<file path="src/rtl/mash111_core.sv">
// -----------------------------------------------------------------------------
// mash111_core
//
// Configurable MASH 1-1-1 delta-sigma modulator datapath. Up to three
// first-order accumulator stages are cascaded in a single cycle. Their carries
// are combined by the error-cancellation network into a signed modulus offset
// for a fractional-N divider. The accumulator width is set at run time by a
// thermometer mask (i_sum_sel) and a one-hot carry-bit select (i_cout_sel).
//
// Ports
//   i_clk            system clock
//   i_rst_n          asynchronous active-low reset
//   i_frac           fractional word (ACC_W bits)
//   i_seed           seed word; only bits [ACC_W-1:0] are used
//   i_sel_order      00 = 1st order, 01 = 2nd order, 10/11 = 3rd order
//   i_sum_sel        accumulator mask, LSB-aligned thermometer code
//   i_cout_sel       one-hot select of the carry bit (ACC_W+1 bits)
//   i_mashreseten    level: clears the modulator and loads the seed into acc1
//   i_phaseadjusten  level: each rising edge adds the seed once to stage 1
//   i_sel_frac       forces the LSB of the effective fraction to 1 (dither)
//   o_dsm_out        registered signed modulator output (two's complement)
//   o_carry          registered stage carries {c3, c2, c1}
// -----------------------------------------------------------------------------
module mash111_core #(
    parameter int ACC_W = 8,
    parameter int OUT_W = 4
) (
    input  logic             i_clk,
    input  logic             i_rst_n,
    input  logic [ACC_W-1:0] i_frac,
    input  logic [11:0]      i_seed,
    input  logic [1:0]       i_sel_order,
    input  logic [ACC_W-1:0] i_sum_sel,
    input  logic [ACC_W:0]   i_cout_sel,
    input  logic             i_mashreseten,
    input  logic             i_phaseadjusten,
    input  logic             i_sel_frac,
    output logic [OUT_W-1:0] o_dsm_out,
    output logic [2:0]       o_carry
);

    // -------------------------------------------------------------------------
    // Helpers
    // -------------------------------------------------------------------------

    // Zero-extend a single carry bit to a signed output-width value.
    function automatic logic signed [OUT_W-1:0] carry_to_signed(input logic c);
        return $signed({{(OUT_W-1){1'b0}}, c});
    endfunction

    // Error-cancellation network. Only the terms of the enabled stages take
    // part, so a stale delay value never leaks into a lower-order output.
    // The third-order span is -3..+4, which fits OUT_W = 4 without wrapping.
    function automatic logic signed [OUT_W-1:0] noise_cancel(
        input logic [1:0] order,
        input logic       c1,
        input logic       c2,
        input logic       c2_prev,
        input logic       c3,
        input logic       c3_prev,
        input logic       c3_prev2
    );
        logic signed [OUT_W-1:0] y;
        y = carry_to_signed(c1);
        if (order != 2'b00) begin
            y = y + carry_to_signed(c2) - carry_to_signed(c2_prev);
        end
        if (order[1]) begin
            y = y + carry_to_signed(c3)
                  - (carry_to_signed(c3_prev) <<< 1)
                  + carry_to_signed(c3_prev2);
        end
        return y;
    endfunction

    // -------------------------------------------------------------------------
    // State
    // -------------------------------------------------------------------------
    logic [ACC_W-1:0] acc1;
    logic [ACC_W-1:0] acc2;
    logic [ACC_W-1:0] acc3;
    logic             c2_d1;
    logic             c3_d1;
    logic             c3_d2;
    logic             phase_d;

    // -------------------------------------------------------------------------
    // Stage p0: combinational three-stage accumulate chain
    // -------------------------------------------------------------------------
    logic [ACC_W-1:0]        mask;
    logic [ACC_W-1:0]        seed_masked;
    logic [ACC_W-1:0]        frac_eff;
    logic                    phase_step;
    logic [ACC_W-1:0]        addend1_p0;
    logic [ACC_W:0]          sum1_p0;
    logic [ACC_W:0]          sum2_p0;
    logic [ACC_W:0]          sum3_p0;
    logic [ACC_W-1:0]        next1_p0;
    logic [ACC_W-1:0]        next2_p0;
    logic [ACC_W-1:0]        next3_p0;
    logic                    carry1_p0;
    logic                    carry2_p0;
    logic                    carry3_p0;
    logic                    en2;
    logic                    en3;
    logic signed [OUT_W-1:0] y_p0;

    assign mask        = i_sum_sel;
    assign seed_masked = i_seed[ACC_W-1:0] & mask;
    assign frac_eff    = (i_frac | {{(ACC_W-1){1'b0}}, i_sel_frac}) & mask;

    // Seed bits above the accumulator width carry no meaning here.
    generate
        if (ACC_W < 12) begin : g_seed_upper
            logic unused_seed_upper;
            assign unused_seed_upper = ^i_seed[11:ACC_W];
        end
    endgenerate

    // One phase step per low-to-high transition; suppressed while the
    // modulator is being cleared.
    assign phase_step = i_phaseadjusten & ~phase_d & ~i_mashreseten;
    assign addend1_p0 = phase_step ? seed_masked : frac_eff;

    assign en2 = (i_sel_order != 2'b00);
    assign en3 = i_sel_order[1];

    // Accumulator bits above the current mask are dropped before the add, so
    // a narrowed width takes effect immediately without a flush.
    assign sum1_p0   = {1'b0, acc1 & mask} + {1'b0, addend1_p0 & mask};
    assign carry1_p0 = |(sum1_p0 & i_cout_sel);
    assign next1_p0  = sum1_p0[ACC_W-1:0] & mask;

    assign sum2_p0   = {1'b0, acc2 & mask} + {1'b0, next1_p0};
    assign carry2_p0 = en2 & |(sum2_p0 & i_cout_sel);
    assign next2_p0  = en2 ? (sum2_p0[ACC_W-1:0] & mask) : '0;

    assign sum3_p0   = {1'b0, acc3 & mask} + {1'b0, next2_p0};
    assign carry3_p0 = en3 & |(sum3_p0 & i_cout_sel);
    assign next3_p0  = en3 ? (sum3_p0[ACC_W-1:0] & mask) : '0;

    assign y_p0 = noise_cancel(i_sel_order, carry1_p0, carry2_p0, c2_d1,
                               carry3_p0, c3_d1, c3_d2);

    // -------------------------------------------------------------------------
    // Stage p1: accumulator, delay-line and output registers
    // -------------------------------------------------------------------------
    always_ff @(posedge i_clk or negedge i_rst_n) begin
        if (!i_rst_n) begin
            acc1      <= '0;
            acc2      <= '0;
            acc3      <= '0;
            c2_d1     <= 1'b0;
            c3_d1     <= 1'b0;
            c3_d2     <= 1'b0;
            phase_d   <= 1'b0;
            o_dsm_out <= '0;
            o_carry   <= '0;
        end else begin
            phase_d <= i_phaseadjusten;
            if (i_mashreseten) begin
                acc1      <= seed_masked;
                acc2      <= '0;
                acc3      <= '0;
                c2_d1     <= 1'b0;
                c3_d1     <= 1'b0;
                c3_d2     <= 1'b0;
                o_dsm_out <= '0;
                o_carry   <= '0;
            end else begin
                acc1      <= next1_p0;
                acc2      <= next2_p0;
                acc3      <= next3_p0;
                // Gated carries are already zero, which clears these delays.
                c2_d1     <= carry2_p0;
                c3_d1     <= carry3_p0;
                c3_d2     <= en3 ? c3_d1 : 1'b0;
                o_dsm_out <= y_p0;
                o_carry   <= {carry3_p0, carry2_p0, carry1_p0};
            end
        end
    end

endmodule

</file>
<file path="config.mk">
export PLATFORM = ihp-sg13g2
export DESIGN_NAME = mash111_core
export DESIGN_NICKNAME = d
export VERILOG_FILES = /design/src/rtl/mash111_core.sv
export SDC_FILE = /design/constraint.sdc
export NUM_CORES = 1
export LEC_CHECK = 0
export BUFFER_PORTS_ARGS = -buffer_cell sg13g2_buf_4
export CORE_MARGIN = 20
export CORE_UTILIZATION = 45
export CTS_CLUSTER_SIZE = 6
export DETAILED_ROUTE_END_ITERATION = 8
export PLACE_DENSITY_LB_ADDON = 0.1
export SYNTH_ARGS = -nofsm -noshare
export SYNTH_HDL_FRONTEND = slang
export SYNTH_SLANG_ARGS = --single-unit
export TNS_END_PERCENT = 5
</file>
<file path="constraint.sdc">
create_clock -name i_clk -period 4.3 [get_ports i_clk]
set_clock_uncertainty 0.2 [all_clocks]
set_input_delay 0.86 -clock i_clk [delete_from_list [all_inputs] [get_ports i_clk]]
set_output_delay 0.86 -clock i_clk [all_outputs]
set_load 0.05 [all_outputs]
</file>
Yosys cells after proc, flatten, opt, wreduce, memory -nomap -nowiden
Index checks and enable logic that the tools add are counted.
{"block": "op_classes", "add_sub_neg": 8, "mux": 14, "n_bitwise": 19, "reduce_logical": 4}
{"operator": "$and A8 B8 Y8", "n": 9}
{"operator": "$mux W8", "n": 6}
{"operator": "$add A8 B8 Y9", "n": 3}
{"operator": "$and A9 B9 Y9", "n": 3}
{"operator": "$reduce_or A9 Y1", "n": 3}
{"operator": "$mux W4", "n": 3}
{"operator": "$add A4 B2 Y4", "n": 2}
{"operator": "$or A8 B1 Y8", "n": 1}
{"operator": "$and A1 B1 Y1", "n": 4}
{"operator": "$mux W1", "n": 4}
{"operator": "$sub A4 B3 Y4", "n": 1}
{"operator": "$mux W3", "n": 1}
{"operator": "$sub A2 B1 Y3", "n": 1}
{"operator": "$add A1 B1 Y2", "n": 1}
{"operator": "$not A1 Y1", "n": 2}
{"operator": "$reduce_bool A2 Y1", "n": 1}
{"block": "word_totals", "ff_bits": 35, "input_bits": 44, "output_inout_bits": 7, "wordCells": 54}

Logic depth before layout (Yosys ltp)
Gate-level depths: netlist of run 1.
{"block": "logic_depth", "word_depth": 19, "ltp_mapped": 24, "ltp_nobuf": 18}

Worst setup path before layout of run 1
No wires, ideal clock.
{"block": "synth_path", "path_type": "input to register", "start": "input i_mashreseten", "end": "register o_dsm_out[1]", "setup_time_ns": 0.122, "arrival_ns": 3.604, "required_time_ns": 3.978, "path_slack_ns": 0.374, "stages": 23, "path_buffers": 5, "path_cell_list": "buf_8 > or2_1 > buf_4 > buf_4 > nor4_2 > o21ai_1 > a21o_1 > buf_2 > mux2_1 > nand4_1 > mux2_2 > mux2_1 > a221oi_1 > xnor2_1 > nand2_1 > a221oi_1 > nand4_1 > and4_1 > buf_4 > a22oi_1 > or3_1 > and3_1 > o21ai_1"}
{"block": "synth_via", "elab_chain_len": 18, "word_cells_on_any_way": 26, "cone_classes": "add/sub (8); mux (5); bitwise (10); reduce/logical (3)"}
{"item": "from (decl)", "line_no": "35", "text": "input logic i_mashreseten,"}
{"item": "$not A1 Y1", "line_no": "122", "text": "assign phase_step = i_phaseadjusten & ~phase_d & ~i_mashreseten;"}
{"item": "$and A1 B1 Y1", "line_no": "122"}
{"item": "$mux W8", "line_no": "123", "text": "assign addend1_p0 = phase_step ? seed_masked : frac_eff;"}
{"item": "$and A8 B8 Y8", "line_no": "130", "text": "assign sum1_p0 = {1'b0, acc1 & mask} + {1'b0, addend1_p0 & mask};"}
{"item": "$add A8 B8 Y9", "line_no": "130"}
{"item": "$and A8 B8 Y8", "line_no": "132", "text": "assign next1_p0 = sum1_p0[ACC_W-1:0] & mask;"}
{"item": "$add A8 B8 Y9", "line_no": "134", "text": "assign sum2_p0 = {1'b0, acc2 & mask} + {1'b0, next1_p0};"}
{"item": "$and A8 B8 Y8 or $and A9 B9 Y9 (tied branches)", "line_no": "136, 135"}
{"item": "[... 2 more ...]"}
{"item": "$and A9 B9 Y9 or $add A1 B1 Y2 (tied branches)", "line_no": "139, 66"}
{"item": "$reduce_or A9 Y1 or $sub A2 B1 Y3 (tied branches)", "line_no": "139, 66"}
{"item": "$and A1 B1 Y1 or $mux W4 (tied branches)", "line_no": "139, 65"}
{"item": "$add A4 B2 Y4", "line_no": "69", "text": "y = y + carry_to_signed(c3)"}
{"item": "$sub A4 B3 Y4", "line_no": "70", "text": "- (carry_to_signed(c3_prev) <<< 1)"}
{"item": "$add A4 B2 Y4", "line_no": "71", "text": "+ carry_to_signed(c3_prev2);"}
{"item": "$mux W4", "line_no": "68", "text": "if (order[1]) begin"}
{"item": "$mux W4 (*)", "line_no": "161", "text": "if (i_mashreseten) begin"}
{"item": "to (signal assigned)", "line_no": "178", "text": "o_dsm_out <= y_p0;"}
{"item": "to (decl)", "line_no": "38", "text": "output logic [OUT_W-1:0] o_dsm_out,"}
Mark *: on every way between the ends. The rest lies on a longest branch, timed or not.

Worst setup path in the final report of run 1
Same ends and word-level chain as after synthesis.

==> results_dict.tcl, run 1 <==
set metrics [dict create \
    crit_chain "buf_4 -> or2_1 -> nor4_2 -> or3_1 -> mux2_1 -> and4_1 -> a221oi_1 -> o21ai_1 -> or4_1 -> a22oi_1 -> nor3_2 -> o21ai_1 -> a221oi_1 -> mux2_1 -> and4_1 -> a22oi_1 -> or3_1 -> and3_1 -> o21ai_1" \
    syn-cell-area_um2 7679 \
    final_nets 745 \
    final_common_cell "nand2_1" \
    final-setup-viol-count 0 \
    drc_errors 0 \
    fmax_ghz 0.2453 \
    p_per_area_nw_per_um2 112.8 \
    grt_use_metal3 0.1305 \
    coreArea_um2 16230 \
    drv_cap 0 \
    whs_ps 209.6 \
    crit_buf_inv 1 \
    vias 4712 \
    cts_tree "done" \
    die_w_um 170.6 \
    p_leak_uw 0.5082 \
    drive_above_1_share 0.1204 \
    nWellTaps 0 \
    r2r_setup_slack_ps 750 \
    required_ps 4190 \
    cts_root_buf "buf_4" \
    rows 33 \
    route.layer.metal2.wl_um 9887 \
    reg2regPathDepth 18 \
    cts.sinks 33 \
    critPathLaunchType "input pin" \
    cts_buffers 9 \
    grt_first_pass_wirelength_um 29090 \
    post_drt_via_cell_ratio 6.674 \
    min-delay-start "acc3[1]" \
    wl_metal4_um 638 \
    ys_ff_latch 33 \
    grt_pass1_vias 4636 \
    fin_ws_ps 223.4 \
    final_cell_mix "nand2_1, buf_1, buf_4, o21ai_1, nor2_1" \
    metal2_usage 0.2231 \
    ios 51 \
    drt_iter0_drc 215 \
    routedWlPerCell_um 25.96 \
    cts-htree-levels 3 \
    hold_buffers 0 \
    r2r_end "o_dsm_out[1]" \
    synth_nets 670 \
    synth.top_cell.area_share 0.2106 \
    r2r-start "phase_d" \
    gp_routability_congestion 0.4914 \
    ir_drop_v 0.002058 \
    finalCritPeriodShare 0.9480 \
    grt_antenna_before_repair 0 \
    portBuffers 46 \
    area_growth_pct 11.79 \
    diodes 0 \
    critical_path_class "in -> reg" \
    synth.area.top_cells "dfrbpq_1, nand2_1, o21ai_1" \
    wl_metal3_um 7803 \
    die_area_um2 29110 \
    maxSlewViolCount 0 \
    clk_latency_ps 230 \
    metal4_usage 0.001422 \
    status "finished clean" \
    globalRoute.totalOverflow 0 \
    path_clk_slew_ps 40 \
    grt_usage 0.08596 \
    crit_top_cell "o21ai_1" \
    fin_crit_ps 4077 \
    place_inst 674 \
    wl_um 18330 \
    drt_pass1_iterations 4 \
    arrival_ps 3970 \
    dp_slack_ps -30.84 \
    yosysTopAreaCell "dfrbpq_1" \
    critPathCaptureType "flop" \
    dpl.hpwl_um 14780 \
    fin_tns_setup_ps 0 \
    grt_max_degree 9 \
    hp-class "reg -> reg" \
    ant_nets 0 \
    cp_slowest_stage_delay_ps 270 \
    initial_utilization 0.4732 \
    top_usage_layer "Metal2" \
    syn_inst 626 \
    cpMaxStageDelayCell "a221oi_1" \
    die_h_um 170.6 \
    yosys_warnings 1 \
    avgSynthCellArea_um2 12.27 \
    relSlewSlack 0.8685 \
    min_path_cells 2 \
    cp_max_fo 6 \
    ys_seq_area_frac 0.2106 \
    stdcell_count 706 \
    min_to "acc3[1]" \
    hold_viol_final 0 \
    drv_fanout 0 \
    crit_family "simple AND/OR/NAND/NOR gates" \
    nFillCells 1001 \
    synth_cell_types 37 \
    clockBufferDepth 2 \
    worst_pin_slew_ps 329.6 \
]
## registers in the layout, indices dropped and copies added, names as in the netlist
register	flops
o_dsm_out	4
acc2	8
o_carry	2
acc3	8
phase_d	1
c3_d1	1
acc1	8
c3_d2	1
## report_power, final
group | switching (uW) | internal [uW]
Sequential | 12.8 | 441
Clock | 93.8 | 81.8
Combinational | 194 | 144
Total | 301 | 667
## final cells by class
cell class,count,area [um^2],area share
inverter,30,165.1,0.01923
multi-input combinational,510,5403,0.6295
clock buffer,9,130.6,0.01522
sequential,33,1617,0.1883
clock inverter,7,38.10,0.004439
timing repair buffer,117,1230,0.1433
## tightest hold or removal path, cell delays in order, from the launching register on
cell and delay (ps):
dfrbpq_1 230, xnor2_1 110, nor3_1 30
## routing by layer
metal   vias up  part of all wire
Metal1     2421                 -
Metal2     2168              0.54
Metal3      123              0.43
Metal4        0             0.035
Metal5        -                 0
## timing repair
action / in CTS / in global routing
setup buffers: 0 / 16
endpoints found under the setup margin: 0 / 2
gates resized for setup: 0 / 4
## cell usage after synthesis
cell type   n
nor2_1     43
and4_1      6
nand2b_1   12
nand3b_1   15
nor3_2      4
nor2_2      1
xor2_1     11
a21oi_2     3
a21oi_1    36
or4_1       4
nor4_1     15
or2_1       7
and3_1     16
or3_1      14
nand2_1    65
a22oi_1    11
buf_2      16
and2_1     20
inv_1      29
inv_2       1
or2_2       1
o21ai_1    51
nor3_1     36
nand2_2     1
a21o_1      8
a221oi_1   21
mux2_1     15
nand4_1    25
buf_1      26
nor4_2      6
buf_4       8
xnor2_1    27
nor2b_1     7
dfrbpq_1   33
nand3_1    27
buf_8       3
mux2_2      2
## cell families (layout without fill, tap and decap cells)
| family | Yosys count | count (layout) | share of synthesized area |
|---|---|---|---|
| buffers and inverters | 83 | 163 | 0.08932 |
| AO/OA/AOI/OAI | 130 | 130 | 0.1769 |
| XOR/XNOR | 38 | 38 | 0.07184 |
| AND/OR/NAND/NOR | 325 | 325 | 0.4107 |
| multiplexers | 17 | 17 | 0.04064 |
| flip-flops | 33 | 33 | 0.2106 |
## metrics by stage
| stage | total power [uW] | utilization | instance area [um^2] |
|---|---|---|---|
| 4_1_cts | 962.6 | 0.5198 | 8435 |
| 6_report | 968.5 | 0.5290 | 8584 |
| 2_1_floorplan | 696.1 | - | 7679 |
| 3_3_place_gp | 775.9 | 0.5094 | 8266 |
| 5_1_grt | 1023 | 0.5290 | 8584 |
| 3_5_place_dp | 784.8 | 0.5094 | 8266 |
## how the worst max path moves through the flow
stage / startpoint / end / slack (ps) / cells after the start
2_1_floorplan: i_mashreseten / o_dsm_out[1] / 370 / 23
3_3_place_gp: i_mashreseten / o_dsm_out[1] / 50 / 23
3_5_place_dp: i_mashreseten / o_dsm_out[1] / -30 / 21
4_1_cts: i_mashreseten / o_dsm_out[1] / 190 / 21
5_1_grt: i_mashreseten / o_dsm_out[1] / -1 / 22
6_report: i_mashreseten / o_dsm_out[1] / 220 / 19
(Power assumes the default switching activity.)
==> run 2, diff against run 1 <==
--- a/config.mk
+++ b/config.mk
@@ -8,2 +8,3 @@
 export BUFFER_PORTS_ARGS = -buffer_cell sg13g2_buf_4
+export CORE_ASPECT_RATIO = 1.2
 export CORE_MARGIN = 20
==> constraint.sdc (replaced) <==
create_clock -name i_clk -period 4.3 [get_ports i_clk]
set_clock_uncertainty 0.2 [all_clocks]
set_input_delay 0.645 -clock i_clk [delete_from_list [all_inputs] [get_ports i_clk]]
set_output_delay 0.645 -clock i_clk [all_outputs]
set_load 0.005 [all_outputs]
==> run 2 against run 1 <==
Against the previous run: non-clock buffer count shrank 21; flip-flop and latch count unchanged; sequential power barely moved; critical endpoint unchanged; die area up 0.15%; cell count down 3.0%; power rose by 6.3%; clock power is 48% higher.
==> results_dict.tcl, run 2 (synthesis gave the netlist of run 1 again) <==
set metrics [dict create \
    startpoint "i_mashreseten" \
    r2r-start "acc1[1]" \
    dpl.hpwl_um 14580 \
    relSlewSlack 0.8022 \
    fmax_ghz 0.2483 \
    final_nets 724 \
    rows 37 \
    area_growth_pct 10.26 \
    grt_first_pass_wirelength_um 29130 \
    reg2regPathDepth 19 \
    drc_errors 0 \
    rsz0062_at_grt "no" \
    r2r_end "o_dsm_out[1]" \
    crit_path_end "o_dsm_out[1]" \
    vias 4711 \
    design_area_um2 8466 \
    pwr-share-seq 0.442 \
    drt_iter0_drc 290 \
    crit_buf_inv 3 \
    die_w_um 159.2 \
    ios 51 \
    clk_latency_ps 170 \
    hold_buffers 0 \
    hp-class "reg -> reg" \
    grt_pass1_vias 4597 \
    cts-htree-levels 3 \
    cts_buffers 9 \
    path_clk_slew_ps 30 \
    ant_nets 0 \
    grt_max_degree 9 \
    critPathCaptureType "flop" \
    drt_pass1_iterations 4 \
    cp_slowest_stage_delay_ps 260 \
    routedWlPerCell_um 26.73 \
    required_ps 4150 \
    crit_family "compound AO/OA/AOI/OAI gates" \
    critical_path_class "in -> reg" \
    coreArea_um2 16650 \
    hold_viol_final 0 \
    p_per_area_nw_per_um2 121.6 \
    die_h_um 183.1 \
    p_sw_frac 0.2823 \
    cts_root_buf "buf_8" \
    nWellTaps 0 \
    cpMaxStageDelayCell "a221oi_1" \
    post_drt_via_cell_ratio 6.877 \
    clockBufferDepth 2 \
    crit_chain "buf_4 -> or2_1 -> nor2_1 -> buf_1 -> o21ai_1 -> a22oi_1 -> or2_2 -> a221oi_1 -> buf_1 -> o21ai_1 -> xnor2_1 -> nand2_2 -> nor3_1 -> a21oi_1 -> a221oi_1 -> mux2_1 -> and4_1 -> a22oi_1 -> o21ai_1 -> and3_1 -> o21ai_1" \
    path_depth 21 \
    final-setup-viol-count 0 \
    whs_ps 165.7 \
    fin_tns_setup_ps 0 \
    initial_utilization 0.4612 \
    p_int_uw 738.5 \
    total_power_uw 1030 \
    r2r_setup_slack_ps 590 \
    wl_um 18310 \
    fin_crit_ps 4027 \
    status "finished clean" \
    drv_fanout 0 \
    cp_max_fo 7 \
    crit_top_cell "o21ai_1" \
    nFillCells 1023 \
    grt_antenna_before_repair 0 \
    cts_tree "done" \
    gp_routability_congestion 0.5036 \
    cts.sinks 33 \
    portBuffers 46 \
    drv_cap 0 \
    final_common_cell "nand2_1" \
    maxSlewViolCount 0 \
    dpl_cell_area_um2 8132 \
    drive_above_1_share 0.1168 \
    p_comb_frac 0.304 \
    diodes 0 \
    ir_drop_v 0.002504 \
    globalRoute.totalOverflow 0 \
    arrival_ps 3880 \
    worst_pin_slew_ps 496.1 \
    p_leak_uw 0.5452 \
    grt_usage 0.08521 \
    finalCritPeriodShare 0.9364 \
    p_sw_uw 290.7 \
    clock_power_share 0.254 \
    final_cell_mix "nand2_1, o21ai_1, buf_4, buf_1, nor2_1" \
    critPathLaunchType "input pin" \
    reg_top3 "acc1 (8), acc2 (8), acc3 (8)" \
    die_area_um2 29160 \
]
run 2: changes by cell type in the layout (fill, tap and decap cells not counted), sizes merged:
cell | before | now
buf | 126 | 105
run 2: worst min path at each step:
| stage | cells after the start | end | slack (ps) | from |
|---|---|---|---|---|
| 2_1_floorplan | 2 | c3_d2 | 160 | c3_d1 |
| 3_3_place_gp | 1 | c3_d2 | 140 | c3_d1 |
| 3_5_place_dp | 1 | c3_d2 | 170 | c3_d1 |
| 4_1_cts | 1 | c3_d2 | 170 | c3_d1 |
| 5_1_grt | 1 | c3_d2 | 190 | c3_d1 |
| 6_report | 1 | c3_d2 | 170 | c3_d1 |
run 2: timing repair:
action | CTS | global route
gates resized for setup | 0 | 1
setup buffers | 0 | 8
endpoints found under the setup margin | 0 | 1
hold endpoints to repair | 0 | 0
run 2: metrics by stage:
stage | setup WS (ps) | cells | utilization
2_1_floorplan | 589.1 | 626 | -
3_3_place_gp | 120.3 | 661 | 0.4884
3_5_place_dp | 108.1 | 661 | 0.4884
4_1_cts | 264.2 | 677 | 0.5035
5_1_grt | 7.052 | 685 | 0.5085
6_report | 273.4 | 685 | 0.5085
run 2: area by class of cell:
cell class                      instances  area [um^2]  area share
Clock inverter                          7        38.10    0.004501
Sequential cell                        33         1617      0.1910
Multi-Input combinational cell        510         5383      0.6359
Timing Repair Buffer                   96         1051      0.1241
Inverter                               30        165.1     0.01950
Clock buffer                            9        212.3     0.02508
run 2: routing by layer:
metal	global-route usage	wire length (um)	vias up
Metal2	0.2311	10060	2183
Metal5	0	19	-
Metal3	0.1220	7357	144
Metal1	-	-	2382
Metal4	0.001732	879	2
run 2: power groups by stage:
stage | registers, uW | clock network, uW | logic, uW
floorplan | 453 | 0 | 227
global placement | 458 | 0 | 298
detailed placement | 459 | 0 | 306
CTS | 455 | 268 | 307
global route | 457 | 280 | 345
finish | 455 | 261 | 313
run 2: worst reg2reg max path, stage by stage (launching register included):
cell and delay [ps]:
dfrbpq_1 270, xor2_1 150, a221oi_1 120, o21ai_1 320, a22oi_1 180, or2_2 190
a221oi_1 150, buf_1 180, o21ai_1 180, xnor2_1 160, nand2_2 80, nor3_1 170
a21oi_1 90, a221oi_1 260, mux2_1 170, and4_1 220, a22oi_1 150, o21ai_1 140
and3_1 150, o21ai_1 60
==> run 3, diff against run 2 <==
Settings changed: REMOVE_ABC_BUFFERS set to 1, SKIP_LAST_GASP set to 1.
==> run 3 against run 2 <==
Against the previous run: critical path type unchanged; sequential power about the same; routed wire length shrank 1.4%; maximum frequency is 0.27% lower; register-to-register slack improved by 50 ps; clock power is essentially flat; utilization hardly changed; die area unchanged; via count increased by 0.74%; global-route usage shrank 0.12 points; largest cell class unchanged; count of clock-buffer cells in the layout is the same; flip-flop and latch count stayed put.
==> results_dict.tcl, run 3 (synthesis gave the netlist of run 1 again) <==
set metrics [dict create \
    status "finished clean" \
    min_path_cells 1 \
    place_inst 666 \
    critPathLaunchType "input pin" \
    cts.sinks 33 \
    cts_buffers 9 \
    nFillCells 1024 \
    clk_latency_ps 170 \
    grt_max_degree 9 \
    drt_pass1_iterations 4 \
    crit_buf_inv 3 \
    reg_top3 "acc1 (8), acc2 (8), acc3 (8)" \
    ios 51 \
    route.layer.metal2.wl_um 9843 \
    wl_um 18050 \
    rows 37 \
    clockBufferDepth 2 \
    initial_utilization 0.4612 \
    reg2regPathDepth 20 \
    cts_tree "done" \
    fin_tns_setup_ps 0 \
    crit_chain "buf_4 -> nor2_2 -> buf_1 -> a22oi_1 -> or4_1 -> a22oi_1 -> or2_2 -> a221oi_1 -> buf_1 -> o21ai_1 -> xnor2_1 -> nand2_2 -> nor3_2 -> o21ai_1 -> a221oi_1 -> mux2_1 -> and4_1 -> a22oi_1 -> or3_1 -> and3_1 -> o21ai_1" \
    drive_above_1_share 0.1150 \
    ir_drop_v 0.001743 \
    portBuffers 46 \
    final-setup-viol-count 0 \
    required_ps 4140 \
    worst_pin_slew_ps 420.4 \
    drc_errors 0 \
    cp_slowest_stage_delay_ps 300 \
    vias 4746 \
    diodes 0 \
    min-delay-start "c3_d1" \
    final_nets 726 \
    drt_iter0_drc 311 \
    post_drt_via_cell_ratio 6.908 \
    grt_usage 0.08403 \
    wl_metal3_um 7327 \
    arrival_ps 3880 \
    r2r-start "phase_d" \
    r2r_end "o_dsm_out[1]" \
    cpMaxStageDelayCell "or4_1" \
    wl_metal4_um 878 \
    p_per_area_nw_per_um2 121.3 \
    drv_cap 0 \
    cts-htree-levels 3 \
    coreArea_um2 16650 \
    relSlewSlack 0.8324 \
    p_leak_uw 0.5454 \
    die_w_um 159.2 \
    die_area_um2 29160 \
    startpoint "i_mashreseten" \
    dpl.hpwl_um 14550 \
    routedWlPerCell_um 26.27 \
    hold_viol_final 0 \
    cts_root_buf "buf_8" \
    nWellTaps 0 \
    fmax_ghz 0.2477 \
    rsz0062_at_grt "no" \
    grt_antenna_before_repair 0 \
    finalCritPeriodShare 0.9390 \
    stdcell_count 687 \
    grt_pass1_vias 4524 \
    die_h_um 183.1 \
    cp_max_fo 6 \
    r2r_setup_slack_ps 640 \
    maxSlewViolCount 0 \
    final_common_cell "nand2_1" \
    area_growth_pct 10.21 \
    drv_fanout 0 \
    fin_crit_ps 4038 \
    hold_buffers 0 \
    critical_path_class "in -> reg" \
    path_clk_slew_ps 30 \
    grt_first_pass_wirelength_um 28680 \
    final_cell_mix "nand2_1, o21ai_1, buf_1, buf_4, nor2_1" \
    gp_routability_congestion 0.5139 \
    critPathCaptureType "flop" \
    hp-class "reg -> reg" \
    crit_family "simple AND/OR/NAND/NOR gates" \
    ant_nets 0 \
    globalRoute.totalOverflow 0 \
    min_to "c3_d2" \
]
run 3: where the power goes:
group,internal [uW],switching [uW]
sequential,443,12.8
combinational,136,171
clock,159,105
total,737,289
run 3: worst max path at each step:
stage              endpoint  slack (ps)  depth (start not counted)
2_1_floorplan  o_dsm_out[1]         460                         18
3_5_place_dp   o_dsm_out[1]          80                         20
5_1_grt        o_dsm_out[1]          20                         21
4_1_cts        o_dsm_out[1]         260                         20
3_3_place_gp   o_dsm_out[1]         120                         21
6_report       o_dsm_out[1]         260                         21
run 3: metrics by stage:
stage	setup WS, ps	hold WS, ps	total power, uW	instance area, um^2	util
floorplan	464.8	149.4	651.3	7158	-
global placement	117.2	147.4	757.6	8168	0.4906
detailed placement	83.83	158.9	761.7	8168	0.4906
CTS	255.1	161.0	1030	8419	0.5057
global route	17.80	184.2	1082	8462	0.5083
finish	262.5	162.8	1026	8462	0.5083
run 3: layout make-up:
class	instances	area, um^2	area share
multi-input cells	510	5376	0.6353
flip-flops and latches	33	1617	0.1910
repair buffers	98	1054	0.1246
clock buffers	9	212.3	0.02509
inverters	30	165.1	0.01951
clock inverters	7	38.10	0.004503
run 3: worst reg2reg max path: cells and delay by family, from the launching register on:
family / cells / stage delay [ps]
compound gates: 8 / 1210
xor+xnor: 1 / 200
buf+inv: 2 / 310
flops: 1 / 190
mux: 1 / 160
simple gates: 8 / 1270
run 3: timing repair:
item / CTS / global route
hold endpoints to repair: 0 / 0
resized for setup: 0 / 1
setup buffers: 0 / 5
endpoints found under the setup margin: 0 / 2
run 3: metal layers:
metal	up-vias	global-route usage
Metal1	2395	-
Metal2	2184	0.2289
Metal3	165	0.1196
Metal4	2	0.001574
Metal5	-	0
